File: config.mk
export PLATFORM = asap7
export DESIGN_NAME = mem_stage
export DESIGN_NICKNAME = d
export VERILOG_FILES = /design/src/rtl/mem_stage_pkg.sv /design/src/rtl/mem_align.sv /design/src/rtl/mem_stage.sv
export SDC_FILE = /design/constraint.sdc
export NUM_CORES = 1
export LEC_CHECK = 0
export ABC_AREA = 1
export CORE_MARGIN = 1
export CORE_UTILIZATION = 36
export CORNER = TC
export DETAILED_ROUTE_END_ITERATION = 10
export DONT_BUFFER_PORTS = 1
export GPL_ROUTABILITY_DRIVEN = 0
export MAX_ROUTING_LAYER = M5
export SLEW_MARGIN = 10
export SYNTH_ARGS = -nofsm -noshare
export SYNTH_HDL_FRONTEND = slang
export SYNTH_HIERARCHICAL = 1
export SYNTH_MINIMUM_KEEP_SIZE = 0
export SYNTH_SLANG_ARGS = --single-unit
File: constraint.sdc
# times in ps, capacitances in fF
create_clock -name clk -period 350 [get_ports clk]
set_input_delay 17.5 -clock clk [delete_from_list [all_inputs] [get_ports clk]]
set_output_delay 17.5 -clock clk [all_outputs]
set_load 5 [all_outputs]
File: src/rtl/mem_stage_pkg.sv
// Shared opcodes, FSM encoding and access-classification helpers for the MEM stage.
package mem_stage_pkg;

    localparam logic [5:0] OpLw  = 6'h23;
    localparam logic [5:0] OpLb  = 6'h20;
    localparam logic [5:0] OpLbu = 6'h24;
    localparam logic [5:0] OpLh  = 6'h21;
    localparam logic [5:0] OpLhu = 6'h25;
    localparam logic [5:0] OpSw  = 6'h2B;
    localparam logic [5:0] OpSb  = 6'h28;
    localparam logic [5:0] OpSh  = 6'h29;

    typedef enum logic [1:0] {
        StIdle   = 2'd0,
        StAccess = 2'd1,
        StDone   = 2'd2
    } mem_state_e;

    function automatic logic is_store(logic [5:0] op);
        return (op == OpSw) || (op == OpSh) || (op == OpSb);
    endfunction

    function automatic logic is_mem(logic [5:0] op);
        return is_store(op) || (op == OpLw) || (op == OpLb) || (op == OpLbu) ||
               (op == OpLh) || (op == OpLhu);
    endfunction

    // Non-memory opcodes are never misaligned.
    function automatic logic misaligned(logic [5:0] op, logic [1:0] addr_lo);
        logic bad;
        case (op)
            OpLh, OpLhu, OpSh: bad = addr_lo[0];
            OpLw, OpSw:        bad = (addr_lo != 2'b00);
            default:           bad = 1'b0;
        endcase
        return bad;
    endfunction

endpackage

File: src/rtl/mem_align.sv
// Combinational lane logic: byte enables, replicated store data, misalign flag and
// extended load data for the access currently held in M.
module mem_align
    import mem_stage_pkg::*;
(
    input  logic [5:0]  op,
    input  logic [1:0]  addr_lo,
    input  logic [31:0] store_data,
    input  logic [31:0] raw_rdata,
    output logic [3:0]  be,
    output logic [31:0] wdata,
    output logic        misalign,
    output logic [31:0] load_data
);

    logic [7:0]  byte_lane;
    logic [15:0] half_lane;

    // Pick the addressed byte / half-word out of the raw bus word.
    always_comb begin
        case (addr_lo)
            2'd0:    byte_lane = raw_rdata[7:0];
            2'd1:    byte_lane = raw_rdata[15:8];
            2'd2:    byte_lane = raw_rdata[23:16];
            default: byte_lane = raw_rdata[31:24];
        endcase
        half_lane = addr_lo[1] ? raw_rdata[31:16] : raw_rdata[15:0];
    end

    // Store lanes; loads read the whole word, so all enables are on.
    always_comb begin
        case (op)
            OpSb: begin
                be    = 4'b0001 << addr_lo;
                wdata = {4{store_data[7:0]}};
            end
            OpSh: begin
                be    = 4'b0011 << addr_lo;
                wdata = {2{store_data[15:0]}};
            end
            OpSw: begin
                be    = 4'b1111;
                wdata = store_data;
            end
            OpLw, OpLb, OpLbu, OpLh, OpLhu: begin
                be    = 4'b1111;
                wdata = 32'h0;
            end
            default: begin
                be    = 4'b0000;
                wdata = 32'h0;
            end
        endcase
    end

    // Load extension; stores and non-memory ops return zero.
    always_comb begin
        case (op)
            OpLb:    load_data = {{24{byte_lane[7]}}, byte_lane};
            OpLbu:   load_data = {24'h0, byte_lane};
            OpLh:    load_data = {{16{half_lane[15]}}, half_lane};
            OpLhu:   load_data = {16'h0, half_lane};
            OpLw:    load_data = raw_rdata;
            default: load_data = 32'h0;
        endcase
    end

    assign misalign = misaligned(op, addr_lo);

endmodule

File: src/rtl/mem_stage.sv
// MIPS MEM stage: EX/MEM pipeline register plus a req/ack data-memory access engine
// that stalls upstream stages while an access is outstanding.
module mem_stage
    import mem_stage_pkg::*;
#(
    parameter int unsigned TIMEOUT = 16  // ACCESS cycles before bus error; 0 disables
) (
    input  logic        clk,
    input  logic        reset,
    input  logic [31:0] instrE,
    input  logic [31:0] alu_outE,
    input  logic [31:0] write_dataE,
    input  logic [31:0] pc_plus8E,
    output logic [31:0] instrM,
    output logic [31:0] alu_outM,
    output logic [31:0] pc_plus8M,
    output logic [31:0] read_dataM,
    output logic        stallM,
    output logic        addr_errM,
    output logic        bus_errM,
    output logic        dmem_req,
    output logic        dmem_we,
    output logic [31:0] dmem_addr,
    output logic [3:0]  dmem_be,
    output logic [31:0] dmem_wdata,
    input  logic        dmem_ack,
    input  logic [31:0] dmem_rdata
);

    mem_state_e  state_q, state_d;
    logic [31:0] store_data_q;
    logic [31:0] cnt_q;
    logic        start_access;
    logic        timeout_hit;
    logic        in_access;
    logic [3:0]  be;
    logic [31:0] wdata;
    logic [31:0] load_data;
    logic        misalign;

    mem_align u_align (
        .op         (instrM[31:26]),
        .addr_lo    (alu_outM[1:0]),
        .store_data (store_data_q),
        .raw_rdata  (dmem_rdata),
        .be         (be),
        .wdata      (wdata),
        .misalign   (misalign),
        .load_data  (load_data)
    );

    assign in_access    = (state_q == StAccess);
    assign start_access = is_mem(instrE[31:26]) && !misaligned(instrE[31:26], alu_outE[1:0]);
    assign timeout_hit  = (TIMEOUT != 0) && (cnt_q == TIMEOUT - 32'd1) && !dmem_ack;

    // State register.
    always_ff @(posedge clk or negedge reset) begin
        if (!reset) begin
            state_q <= StIdle;
        end else begin
            state_q <= state_d;
        end
    end

    // Next state: IDLE and DONE both capture, so they share the same decision.
    always_comb begin
        state_d = state_q;
        unique case (state_q)
            StIdle, StDone: state_d = start_access ? StAccess : StIdle;
            StAccess: begin
                if (dmem_ack || timeout_hit) begin
                    state_d = StDone;
                end
            end
            default: state_d = StIdle;
        endcase
    end

    // Bus and status outputs; request-side fields are only driven during ACCESS.
    always_comb begin
        stallM     = in_access;
        dmem_req   = in_access;
        dmem_we    = in_access && is_store(instrM[31:26]);
        dmem_be    = in_access ? be : 4'b0000;
        dmem_wdata = in_access ? wdata : 32'h0;
        dmem_addr  = {alu_outM[31:2], 2'b00};
        addr_errM  = misalign;
    end

    // M registers: capture whenever not stalled, otherwise run the access.
    always_ff @(posedge clk or negedge reset) begin
        if (!reset) begin
            instrM       <= 32'h0;
            alu_outM     <= 32'h0;
            pc_plus8M    <= 32'h0;
            store_data_q <= 32'h0;
            read_dataM   <= 32'h0;
            bus_errM     <= 1'b0;
            cnt_q        <= 32'h0;
        end else if (!in_access) begin
            instrM       <= instrE;
            alu_outM     <= alu_outE;
            pc_plus8M    <= pc_plus8E;
            store_data_q <= write_dataE;
            bus_errM     <= 1'b0;
            cnt_q        <= 32'h0;
            // Non-memory capture keeps the previous load result.
            if (misaligned(instrE[31:26], alu_outE[1:0])) begin
                read_dataM <= 32'h0;
            end
        end else begin
            cnt_q <= cnt_q + 32'd1;
            if (dmem_ack) begin
                read_dataM <= load_data;
            end else if (timeout_hit) begin
                bus_errM   <= 1'b1;
                read_dataM <= 32'h0;
            end
        end
    end

endmodule

==> results of run 1 <==
## state kept, by name, indices dropped and copies added, names as in the netlist
| register | flops |
|---|---|
| alu_outM | 32 |
| bus_errM | 1 |
| cnt_q | 32 |
| instrM | 32 |
| pc_plus8M | 32 |
| read_dataM | 32 |
| state_q | 2 |
| store_data_q | 32 |
## report_power, final
| part | internal [mW] | switching [mW] |
|---|---|---|
| Clock | 0.351 | 0.304 |
| Sequential | 0.540 | 0.0414 |
| Combinational | 0.235 | 0.349 |
| Total | 1.13 | 0.694 |
## what timing repair did
action / 4_1_cts / 5_1_grt
pin swaps: 3 / 6
endpoints found under the setup margin: 39 / 60
setup buffers: 18 / 5
hold buffers: 344 / 312
endpoints found under the hold margin: 357 / 158
cloned: 1 / 1
## stage by stage
| stage | utilization [%] | instance area [µm²] |
|---|---|---|
| global placement | 38.2 | 185 |
| finish | 51.1 | 247 |
| global route | 51.1 | 247 |
| floorplan | - | 186 |
| CTS | 45.8 | 222 |
| detailed placement | 38.2 | 185 |
## routing by layer
layer | GRT usage (%) | up-vias | part of all wire (%)
M5 | 3.04 | 0 | 4.8
M7 | - | - | 0
M4 | 3.95 | 276 | 12
M3 | 17.3 | 1202 | 49
M1 | - | 5661 | -
M6 | - | 0 | 0
M2 | 19.9 | 8123 | 34
## how the worst max path moves through the flow
stage                                end  slack [ps]        start  depth (start not counted)
final                     dmem_wdata[16]         -13   instrM[30]                          7
after detailed placement   read_dataM[3]           6  alu_outM[1]                         10
after global placement    read_dataM[16]          13   instrM[26]                         10
after floorplan           read_dataM[27]           2   instrM[27]                         11
after global routing       dmem_wdata[8]         -27   instrM[31]                          8
after CTS                 dmem_wdata[16]          -9   instrM[31]                          8
## area by class of cell
class	instances	area (µm²)	share of cell area [%]
tie cells	197	8.62	3.48
repair buffers	716	55.3	22.4
clock buffers	18	5.38	2.17
multi-input cells	815	86.0	34.7
flip-flops and latches	195	73.9	29.9
well taps	162	4.72	1.91
inverters	254	11.4	4.61
clock inverters	13	2.08	0.843
## layout by cell type (no fill, tap or decap), drive strengths merged
cell       instances
OAI21             76
NAND2            172
OR2                2
AND3              56
OA21              27
OA211              1
TIELO              2
BUF              734
AOI21             17
AND4               7
AND2               9
XNOR2              1
TIEHI            195
AO22               8
DFFASRHQN        195
OR3               43
CKINVDC            3
NOR2             201
NAND3             39
XOR2               2
AOI22             16
OAI22              1
INV              264
AO21             137
## logic make-up (layout without fill, tap and decap cells)
group	after synthesis	count (layout)	synth area share [%]
and+or+nand+nor	529	529	30.1
other	2	197	0.0493
DFF	195	195	41.7
buffers and inverters	361	1001	11.4
AOI/OAI and AO/OA	283	283	16.5
xor gates and xnor gates	3	3	0.271
## worst max-delay path: stages (launching register included)
cell         delay [ps]
DFFASRHQNx1          67
INVx2                19
NOR2x2               20
NAND2x2              34
NOR2x2               28
BUFx6f               26
AO22x2               28
AND3x4               32
==> impl_summary.txt, run 1 <==
----------------------------------------------------
[Outcome]
  Result of the run ... finished, violations left
  Violations in the final reports ... setup timing

[Die]
  Area of the core ... 484 µm²
  Overall die width ... 24.2 µm
  Die area ... 585 µm²
  Starting density of the core ... 36.6%
  Vertical die dimension ... 24.2 µm
  Site row count ... 81
  Boundary pin count ... 364

[CTS]
  Root buf cell ... BUFx8
  Maximum root-to-sink buffer count ... 2
  CTS tree ... built
  CTS buffer count ... 17
  Sink count of the clock tree ... 195
  Clock insertion delay at the later pin of the skew report ... 86 ps
  H-tree depth reported by CTS ... 4
  Clock transition at the registers of the reported paths ... 16 ps

[Routing]
  Number of nets with antenna violations after detailed routing ... 0
  DRC marker count from the first detailed-route iteration ... 262
  Detailed-routed wire length on M4 ... 582 µm
  Remaining DRCs ... 0
  Sum of routed wire segments on M2 ... 1640 µm
  Routed wire length ... 4850 µm
  Total via count after detailed routing ... 15300
  Average vias per placed instance ... 6.44
  Routed length on M3 ... 2400 µm
  Average wire length per cell after detail routing ... 2.05 µm
  Iteration count of the initial detailed-routing pass ... 4

[STA]
  Clock Skew ... 10.6 ps
  Headroom to the max-slew limit ... 19.8%
  Tcrit/Tclk final ... 104%
  Setup ws final ... -12.6 ps
  Post-Route Hold Slack ... 3.24 ps
  Slew at the pin closest to its max-slew limit ... 257 ps
  Setup repair after global routing missed its margin ... yes
  Max Fclk ... 2760 MHz
  Setup TNS after final layout ... -250 ps
  Clock period minus final worst setup slack ... 363 ps
  Max Slew Vio Count ... 0
  Setup violators final ... 32
  Final count of hold timing violations ... 0

[Layout]
  Signed area change from the synthesized netlist to the final layout ... 39.5%
  Final net count ... 2359
  Share of layout cells above drive strength 1 ... 41.2%
  Final std cells w/o fill ... 2370
  N_diodes ... 0
  Fillers ... 2110

[Yosys]
  Total standard cell area after synthesis ... 177 µm²
  FFs w/ async S/R, synth ... 100%
  Number of standard cells after synthesis ... 1373
  Post-synth top area share ... 41.7%
  Dominant cell by count in the synthesized netlist ... INVx1
  Syn. warnings ... 33
  Post-synth top area cell ... DFFASRHQNx1
  Sequential area share after synthesis ... 41.7%
  Biggest area contributors in the synthesized netlist ... DFFASRHQNx1, NOR2x1, AO21x1, NAND2x1, INVx1
  Dominant synthesized flop cell ... DFFASRHQNx1
  Mean Syn Cell Area ... 0.129 µm²
  Synth top cells by count ... INVx1, DFFASRHQNx1, NOR2x1
  FF+latch count, synth ... 195
  Post-synthesis cell type count ... 31

[Setup path]
  CP Capture Type ... output pin
  Worst r2r path cells ... 11
  Critical register-to-register path startpoint ... instrM[26]
  End of the worst register-to-register path ... read_dataM[26]
  Arrival time of the worst setup path ... 345 ps
  Classification of the worst setup path ... register to output pin
  Critical path launch point type ... register
  Highest fanout seen on the critical path ... 8
  Required arrival time at the worst endpoint ... 333 ps
  Reg2reg setup slack ... 8 ps

[Global route]
  Wire length of the first global-routing pass ... 6680 µm
  Total routing resource utilization after global routing ... 11.7%
  Vias in the first global route ... 12600
  Grt ovf ... 0
  Maximum number of pins on one net before global-route repair ... 172

[Place]
  DPL Wire Length ... 2960 µm
  Instance count after placement with tap cells included ... 1655
  Worst slack, placed ... 5.90 ps
  Port Buffers ... 0

[Power]
  Worst VDD drop ... 4.59 mV
  Power after layout ... 1.82 mW
  P_leak ... 187 nW
  Pwr/cell area ... 7360 mW/mm²

[Hold path]
  Hold Path Class ... primary input to register
  HP Start ... instrE[22]
  Worst hold path stage count ... 5
  Hold-critical path endpoint ... instrM[22]

[Job]
  Maxcap violations ... 0

----------------------------------------------------
Note: power is estimated with default switching activity, not from simulation.
==> run 2: changes to the inputs <==
--- a/config.mk
+++ b/config.mk
@@ -6,6 +6,8 @@
 export NUM_CORES = 1
 export LEC_CHECK = 0
 export ABC_AREA = 1
+export CELL_PAD_IN_SITES_DETAIL_PLACEMENT = 1
+export CELL_PAD_IN_SITES_GLOBAL_PLACEMENT = 1
 export CORE_MARGIN = 1
 export CORE_UTILIZATION = 36
 export CORNER = TC
@@ -13,9 +15,11 @@
 export DONT_BUFFER_PORTS = 1
 export GPL_ROUTABILITY_DRIVEN = 0
 export MAX_ROUTING_LAYER = M5
+export PLACE_DENSITY_LB_ADDON = 0.1
 export SLEW_MARGIN = 10
 export SYNTH_ARGS = -nofsm -noshare
 export SYNTH_HDL_FRONTEND = slang
 export SYNTH_HIERARCHICAL = 1
 export SYNTH_MINIMUM_KEEP_SIZE = 0
 export SYNTH_SLANG_ARGS = --single-unit
+export TNS_END_PERCENT = 10
==> run 2 against run 1 <==
Effect of this change: the run still ends with setup timing unresolved; critical path depth up 3; setup slack better by 5.3 ps; count of clock-buffer cells in the layout up 2; sequential power about the same; die area unchanged; sequential share of layout area up 0.058 points; fmax up 1.5%; routed wire length up 15%; hold slack better by 0.55 ps; sequential cell count unchanged; power up 1.5%; global-route usage up 1.2 points; highest routed layer unchanged.
==> impl_summary.txt, run 2 (synthesized netlist as in run 1, its figures left out) <==
----------------------------------------------------
[Job]
  Maxcap violations ... 0

[Layout]
  Fillers ... 3475
  Signed area change from the synthesized netlist to the final layout ... 39.2%
  Final std cells w/o fill ... 2352
  N_diodes ... 0
  Share of layout cells above drive strength 1 ... 41.1%
  Most common library cell in the layout ignoring fill and taps ... BUFx2
  Most frequent cells in the layout ... BUFx2, INVx1, DFFASRHQNx1, TIEHIx1, NOR2x1
  Final core occ ... 51.0%
  Final net count ... 2340

[Power]
  Fraction of power spent switching nets ... 38.4%
  Sequential power share ... 31.5%
  Pwr/cell area ... 7480 mW/mm²
  Clk network pwr share ... 36.9%
  Int Power ... 1.14 mW
  Switch Pwr ... 0.709 mW
  P_leak ... 187 nW
  Worst VDD drop ... 4.25 mV
  Comb pwr share ... 31.6%

[Global route]
  Total routing resource utilization after global routing ... 12.9%
  Grt ovf ... 0
  Wire length of the first global-routing pass ... 7200 µm
  Vias in the first global route ... 13100
  Maximum number of pins on one net before global-route repair ... 160

[Routing]
  Routed wire length ... 5570 µm
  Number of nets with antenna violations after detailed routing ... 0
  DRC marker count from the first detailed-route iteration ... 380
  Remaining DRCs ... 0
  Average wire length per cell after detail routing ... 2.37 µm
  Average vias per placed instance ... 6.52
  Total via count after detailed routing ... 15300
  Iteration count of the initial detailed-routing pass ... 4

[STA]
  Setup ws final ... -7.26 ps
  Max Slew Vio Count ... 0
  Max Fclk ... 2800 MHz
  Headroom to the max-slew limit ... 16.1%
  Tcrit/Tclk final ... 102%
  Slew at the pin closest to its max-slew limit ... 269 ps
  Final count of hold timing violations ... 0
  Clock Skew ... 10.2 ps
  Clock period minus final worst setup slack ... 357 ps
  Setup repair after global routing missed its margin ... yes
  Setup violators final ... 8
  Post-Route Hold Slack ... 3.79 ps

[CTS]
  Maximum root-to-sink buffer count ... 2
  Clock insertion delay at the later pin of the skew report ... 86 ps
  CTS tree ... built
  Clock transition at the registers of the reported paths ... 16 ps
  Root buf cell ... BUFx8
  CTS buffer count ... 17
  Sink count of the clock tree ... 195
  H-tree depth reported by CTS ... 4

[Die]
  Area of the core ... 484 µm²
  Site row count ... 81
  Vertical die dimension ... 24.2 µm
  Die area ... 585 µm²
  Overall die width ... 24.2 µm
  Starting density of the core ... 36.6%
  Boundary pin count ... 364

[Hold path]
  Hold Path Class ... primary input to register
  Worst hold path stage count ... 5

[Setup path]
  Critical path launch point type ... register
  CP Capture Type ... output pin
  Worst r2r path cells ... 12
  Highest fanout seen on the critical path ... 8
  Classification of the worst setup path ... register to output pin
  Required arrival time at the worst endpoint ... 333 ps
  Arrival time of the worst setup path ... 340 ps

[Outcome]
  Violations in the final reports ... setup timing
  Result of the run ... finished, violations left

[Place]
  DPL Wire Length ... 3250 µm
  Instance count after placement with tap cells included ... 1657
  Port Buffers ... 0
  Worst slack, placed ... 15.7 ps

----------------------------------------------------
## run 2: what timing repair did
action	4_1_cts	5_1_grt
gates cloned	2	0
endpoints found under the setup margin	37	55
pin swaps	3	4
hold buffers	343	302
setup buffers	12	2
hold endpoints to repair	357	148
## run 2: final timing paths
path | startpoint | end | slack (ps)
worst max-delay path | instrM[31] | dmem_wdata[29] | -7
worst min-delay path | instrE[23] | instrM[23] | 4
worst max register to register | instrM[31] | read_dataM[17] | 8
worst min register to register | cnt_q[28] | cnt_q[28] | 68
max in group asynchronous | reset | read_dataM[16] | 223
min in group asynchronous | reset | pc_plus8M[3] | 13
## run 2: routing by layer
| metal | wire (µm) | share of wire [%] | up-vias | track usage, % |
|---|---|---|---|---|
| M4 | 554 | 9.9 | 290 | 4.98 |
| M7 | 0 | 0 | - | - |
| M2 | 2010 | 36 | 8422 | 21.0 |
| M3 | 2770 | 50 | 1011 | 19.4 |
| M6 | 0 | 0 | 0 | - |
| M5 | 236 | 4.2 | 0 | 3.15 |
| M1 | - | - | 5621 | - |
## run 2: stage by stage
| step | total power, mW | TNS (ps) | area [µm²] |
|---|---|---|---|
| floorplan | 0.934 | 0 | 186 |
| global placement | 0.957 | 0 | 185 |
| detailed placement | 0.958 | 0 | 185 |
| CTS | 1.77 | -63.8 | 223 |
| global route | 1.90 | -377 | 247 |
| finish | 1.85 | -19.4 | 247 |
## run 2: worst max-delay path, cell delays in order (launching register included)
cell         delay [ps]
DFFASRHQNx1          65
INVx2                15
INVx2                11
NOR2x2               14
BUFx6f               19
NAND2x2              11
NOR2x2               15
BUFx6f               23
NAND2x1              14
NAND3x1              22
AND3x4               36
## run 2: cell type report
class | instances | area, µm² | share of cell area (%)
Clock buffer | 20 | 5.76 | 2.33
Clock inverter | 12 | 2.19 | 0.886
Inverter | 254 | 11.5 | 4.64
Multi-Input combinational cell | 815 | 86.5 | 35.0
Sequential cell | 195 | 73.9 | 29.9
Tap cell | 162 | 4.72 | 1.91
Tie cell | 197 | 8.62 | 3.49
Timing Repair Buffer | 697 | 53.7 | 21.8
## run 2: power groups by stage
stage	Combinational [mW]	Clock, mW	Sequential, mW
4_1_cts	0.497	0.693	0.579
3_5_place_dp	0.370	0	0.588
3_3_place_gp	0.368	0	0.589
5_1_grt	0.609	0.710	0.585
2_1_floorplan	0.350	0	0.583
6_report	0.584	0.681	0.583
